===== src/rtl/stopwatch_pkg.sv =====
// Shared types and widths for the stopwatch control sequencer.
package stopwatch_pkg;

  localparam int DIGITS_W = 16;

  // Control sequencer states. IDLE is the reset state.
  typedef enum logic [2:0] {
    IDLE    = 3'd0,
    RUNNING = 3'd1,
    LAP     = 3'd2,
    STOPPED = 3'd3,
    CLEAR   = 3'd4
  } sw_state_t;

endpackage


===== src/rtl/button_debounce.sv =====
// Push-button conditioning: 2-flop synchronizer, stability counter that
// qualifies level changes, and a one-cycle press pulse on a debounced 0->1.
module button_debounce #(
  parameter int DB_CYCLES = 500000
) (
  input  logic clk,
  input  logic reset_n,
  input  logic btn_raw,
  output logic level,
  output logic press
);

  localparam int CNT_W = (DB_CYCLES > 2) ? $clog2(DB_CYCLES) : 1;
  localparam logic [CNT_W-1:0] CNT_LAST = CNT_W'(DB_CYCLES - 1);

  logic             sync1_q, sync2_q;
  logic             level_q, level_d;
  logic             press_q, press_d;
  logic [CNT_W-1:0] cnt_q, cnt_d;

  // Counter tracks how long the synchronized input has disagreed with the
  // debounced level; the level only flips after DB_CYCLES of disagreement.
  // The press pulse is registered on the same edge the level rises.
  always_comb begin
    level_d = level_q;
    press_d = 1'b0;
    cnt_d   = '0;
    if (sync2_q != level_q) begin
      if (cnt_q == CNT_LAST) begin
        level_d = sync2_q;
        press_d = sync2_q;
      end else begin
        cnt_d = cnt_q + 1'b1;
      end
    end
  end

  // Synchronizer and debounce state registers.
  always_ff @(posedge clk or negedge reset_n) begin
    if (!reset_n) begin
      sync1_q <= 1'b0;
      sync2_q <= 1'b0;
      level_q <= 1'b0;
      press_q <= 1'b0;
      cnt_q   <= '0;
    end else begin
      sync1_q <= btn_raw;
      sync2_q <= sync1_q;
      level_q <= level_d;
      press_q <= press_d;
      cnt_q   <= cnt_d;
    end
  end

  assign level = level_q;
  assign press = press_q;

endmodule


===== src/rtl/stopwatch_ctrl.sv =====
// Stopwatch control sequencer: debounced start/stop and lap/clear buttons
// drive a Moore FSM producing the counter run/clear controls, plus a lap
// snapshot register and the live/frozen display mux.
module stopwatch_ctrl
  import stopwatch_pkg::*;
#(
  parameter int DB_CYCLES = 500000
) (
  input  logic                clk,
  input  logic                reset_n,
  input  logic                btn_start,
  input  logic                btn_lap,
  input  logic [DIGITS_W-1:0] live_digits,
  output logic                run,
  output logic                clr,
  output logic [DIGITS_W-1:0] disp_digits,
  output logic                lap_active
);

  // Index 0 is start/stop, index 1 is lap/clear.
  logic [1:0] btn_raw_vec;
  logic [1:0] btn_level_vec;
  logic [1:0] btn_press_vec;
  logic       start_press, lap_press;

  assign btn_raw_vec = {btn_lap, btn_start};

  for (genvar gi = 0; gi < 2; gi++) begin : g_btn
    button_debounce #(
      .DB_CYCLES(DB_CYCLES)
    ) u_debounce (
      .clk     (clk),
      .reset_n (reset_n),
      .btn_raw (btn_raw_vec[gi]),
      .level   (btn_level_vec[gi]),
      .press   (btn_press_vec[gi])
    );
  end

  assign start_press = btn_press_vec[0];
  assign lap_press   = btn_press_vec[1];

  sw_state_t           state_q, state_d;
  logic [DIGITS_W-1:0] lap_reg_q, lap_reg_d;

  // Next-state logic. Start is tested first so a coincident lap press is
  // discarded; CLEAR lasts one cycle and ignores both buttons.
  always_comb begin
    state_d   = state_q;
    lap_reg_d = lap_reg_q;
    unique case (state_q)
      IDLE: begin
        if (start_press)    state_d = RUNNING;
        else if (lap_press) state_d = CLEAR;
      end
      RUNNING: begin
        if (start_press) begin
          state_d = STOPPED;
        end else if (lap_press) begin
          state_d   = LAP;
          lap_reg_d = live_digits;
        end
      end
      LAP: begin
        if (start_press)    state_d = STOPPED;
        else if (lap_press) state_d = RUNNING;
      end
      STOPPED: begin
        if (start_press)    state_d = RUNNING;
        else if (lap_press) state_d = CLEAR;
      end
      CLEAR: begin
        state_d = IDLE;
      end
      default: begin
        state_d = IDLE;
      end
    endcase
  end

  // State and lap snapshot registers; only reset clears the snapshot.
  always_ff @(posedge clk or negedge reset_n) begin
    if (!reset_n) begin
      state_q   <= IDLE;
      lap_reg_q <= '0;
    end else begin
      state_q   <= state_d;
      lap_reg_q <= lap_reg_d;
    end
  end

  // Moore outputs decoded from the state register only; the display mux is
  // the one combinational path and it sees only live_digits.
  always_comb begin
    run         = (state_q == RUNNING) || (state_q == LAP);
    clr         = (state_q == CLEAR);
    lap_active  = (state_q == LAP);
    disp_digits = lap_active ? lap_reg_q : live_digits;
  end

endmodule


===== config.mk =====
export PLATFORM = ihp-sg13g2
export DESIGN_NAME = stopwatch_ctrl
export DESIGN_NICKNAME = d
export VERILOG_FILES = /design/src/rtl/stopwatch_pkg.sv /design/src/rtl/button_debounce.sv /design/src/rtl/stopwatch_ctrl.sv
export SDC_FILE = /design/constraint.sdc
export NUM_CORES = 1
export LEC_CHECK = 0
export BUFFER_PORTS_ARGS = -buffer_cell sg13g2_buf_2
export CORE_MARGIN = 18
export CORE_UTILIZATION = 40
export DETAILED_ROUTE_END_ITERATION = 10
export PLACE_DENSITY = 0.6
export SKIP_CTS_REPAIR_TIMING = 1
export SLEW_MARGIN = 20
export SYNTH_ARGS = -nofsm -noshare
export SYNTH_HDL_FRONTEND = slang
export SYNTH_SLANG_ARGS = --single-unit
export TNS_END_PERCENT = 30

===== constraint.sdc =====
create_clock -name clk -period 3.1 [get_ports clk]
set_clock_uncertainty 0.15 [all_clocks]
set_input_delay 0.31 -clock clk [delete_from_list [all_inputs] [get_ports clk]]
set_output_delay 0.31 -clock clk [all_outputs]
set_load 0.005 [all_outputs]

==> metrics.yaml <==
ys_seq_elements: 65
synthCells: 289
post-route-min-period_ns: 1.78
numPortBuffers: 38
leakagePower_nw: 488
yosysWarnings: 1
antenna_found_initial: 0
grt_pass1_vias: 2328
n_antenna_cell: 0
stdcell_count: 380
syn_area_per_cell_um2: 19.9
wl_metal4_um: 184
wirelength_mm: 8.89
gp_routability_congestion: 0.449
hold_path_end: "lap_reg_q[5]"
peakVddDrop_mv: 2.89
die_x_um: 156
grt_overflow: 0
slew_viol_final: 0
failed_checks: "max-fanout violations"
cp.required_ns: 2.64
cts-root-buf: "buf_4"
r2r_setup_slack_ns: 1.48
firstDrtPassIters: 4
layout-drive-gt1-share_pct: 16.8
worstSetupStartpointType: "register"
worstSetupEndpointType: "primary output"
ios: 39
worst_slew_pin_slew_ns: 0.428
timing.rr.start: "g_btn[0].u_debounce.cnt_q[0]"
area_growth_pct: 18.6
clk_pin_slew_worst_paths_ns: 0.03
slew_headroom_pct: 82.9
max_freq_mhz: 562
pwr_density_cell_mw_per_mm2: 274
hold_ws_ns: 0.0332
r2r_cells: 4
whs_path_depth: 2
wl_metal3_mm: 4.08
cp.arrival_ns: 1.32
num_vias: 2287
num-fill-cells: 788
core.rowCount: 31
fin_nets: 387
cts_tree: "built"
synth_area_mm2: 0.00575
worstSkewPairLatency_ns: 0.33
utilization_pct: 48.7
dp_cells: 337
pre_cts_slack_ns: 1.51
fp.dieH_um: 156
setup_slack_ns: 1.32
vias_per_cell: 6.02
drc_errors: 0
wl_metal2_mm: 4.62
ys_seq_area_share_pct: 55.4
maxCapViolCount: 0
ant_nets: 0
grt_usage_pct: 5.31
regToRegEndpoint: "g_btn[0].u_debounce.cnt_q[16]"
outcome: "complete, but fails checks"
cts_made_buffers: 17
dieArea_mm2: 0.0243
clkSinkCount: 65
ys_types: 28
crit_type: "register to primary output"
finalSetupViolCount: 0
core_mm2: 0.0140
wire_per_inst_um: 23.4
hold_viol: 0
grt_pass1_wl_mm: 14.4
drtIter0Drc: 100
synth_fp_nets: 309
seqCellArea_mm2: 0.00318
n_tap_cell: 0
tns_ns: 0
cp_max_fo: 8
hold_path_startpoint: "live_digits[5]"
hpwl_mm: 6.47
rsz0062_at_grt: "no"
drv_fanout: 1
clockBufferDepth: 2
finalCritPeriodShare_pct: 57.4
hold_path_class: "input pin to register"
multiInputGateArea_mm2: 0.00240
h-tree-depth: 4
grt_max_degree: 17
start_util_pct: 41.1
-- Yosys cell counts, drive strengths merged --
cell,n,share of area [%]
and3,5,1.1
or4,3,0.76
o21ai,3,0.47
nor4,18,4.2
xor2,8,2.0
nand2,10,1.4
inv,18,1.7
nand4,9,1.7
mux2,38,12
buf,9,1.2
a21oi,3,0.47
and2,4,0.63
nand2b,2,0.32
nor3,17,2.7
or2,1,0.16
nand3b,1,0.22
nor2,35,4.5
and4,3,0.79
dfrbpq,65,55
nand3,10,1.6
or3,1,0.22
xnor2,26,6.6
-- layer usage --
metal,up-vias,track usage (%),share of wire (%)
Metal5,-,0,0.11
Metal4,2,0.0567,2.1
Metal3,47,8.42,46
Metal2,1010,13.3,52
Metal1,1228,-,-
-- cells in the final DEF (no fill, tap or decap), drive strengths merged --
cell,count
buf,74
dfrbpq,65
mux2,38
nor2,35
inv,33
xnor2,26
nor4,18
nor3,17
dlygate4sd3,11
nand3,10
nand2,10
nand4,9
xor2,8
and3,5
and2,4
or4,3
a21oi,3
o21ai,3
and4,3
nand2b,2
or3,1
or2,1
nand3b,1
-- how the worst max path moves through the flow --
stage / startpoint / endpoint / slack [ns] / cells past startpoint
after floorplan: state_q[1] / disp_digits[10] / 1.78 / 4
after global routing: state_q[1] / disp_digits[3] / 1.19 / 5
after detailed placement: g_btn[0].u_debounce.cnt_q[0] / g_btn[0].u_debounce.cnt_q[17] / 1.51 / 4
after CTS: state_q[1] / disp_digits[11] / 1.31 / 5
final: state_q[1] / disp_digits[11] / 1.32 / 5
after global placement: g_btn[0].u_debounce.cnt_q[0] / g_btn[0].u_debounce.cnt_q[17] / 1.57 / 4
-- cell families (layout without fill, tap and decap cells) --
family          count (synthesis)  after routing  share of synthesized area, %
simple gates                  119            119                          20.2
compound gates                  6              6                         0.947
mux                            38             38                          12.0
buf+inv                        27            118                          2.90
flops                          65             65                          55.4
xor+xnor                       34             34                          8.58
-- through the flow --
step / area (µm²) / power [W]
3_3_place_gp: 6160 / 0.00122
4_1_cts: 6640 / 0.00187
2_1_floorplan: 5750 / 0.00118
5_1_grt: 6820 / 0.00193
3_5_place_dp: 6160 / 0.00122
6_report: 6820 / 0.00187
-- worst max-delay path, cell delays in order (launching register included) --
cell,delay [ns]
dfrbpq_1,0.25
nand2b_1,0.11
nor2_2,0.09
buf_1,0.23
mux2_1,0.22
buf_2,0.08
-- power breakdown --
group / switching, W / total, W / internal [W]
clock network: 0.000247 / 0.000650 / 0.000403
registers: 0.00000857 / 0.00115 / 0.00114
logic: 0.0000280 / 0.0000618 / 0.0000337
-- state kept, by name (all words and copies together), names as in the netlist --
name                      flops
g_btn.u_debounce.cnt_q       38
lap_reg_q                    16
state_q                       3
g_btn.u_debounce.level        2
g_btn.u_debounce.press        2
g_btn.u_debounce.sync1_q      2
g_btn.u_debounce.sync2_q      2
-- area by class of cell --
| cell class | instances | share of cell area, % |
|---|---|---|
| clock inverter | 15 | 1.20 |
| sequential | 65 | 46.7 |
| timing repair buffer | 68 | 9.72 |
| clock buffer | 17 | 5.75 |
| inverter | 18 | 1.44 |
| multi-input combinational | 197 | 35.2 |
Note: power is estimated with default switching activity, not from simulation.
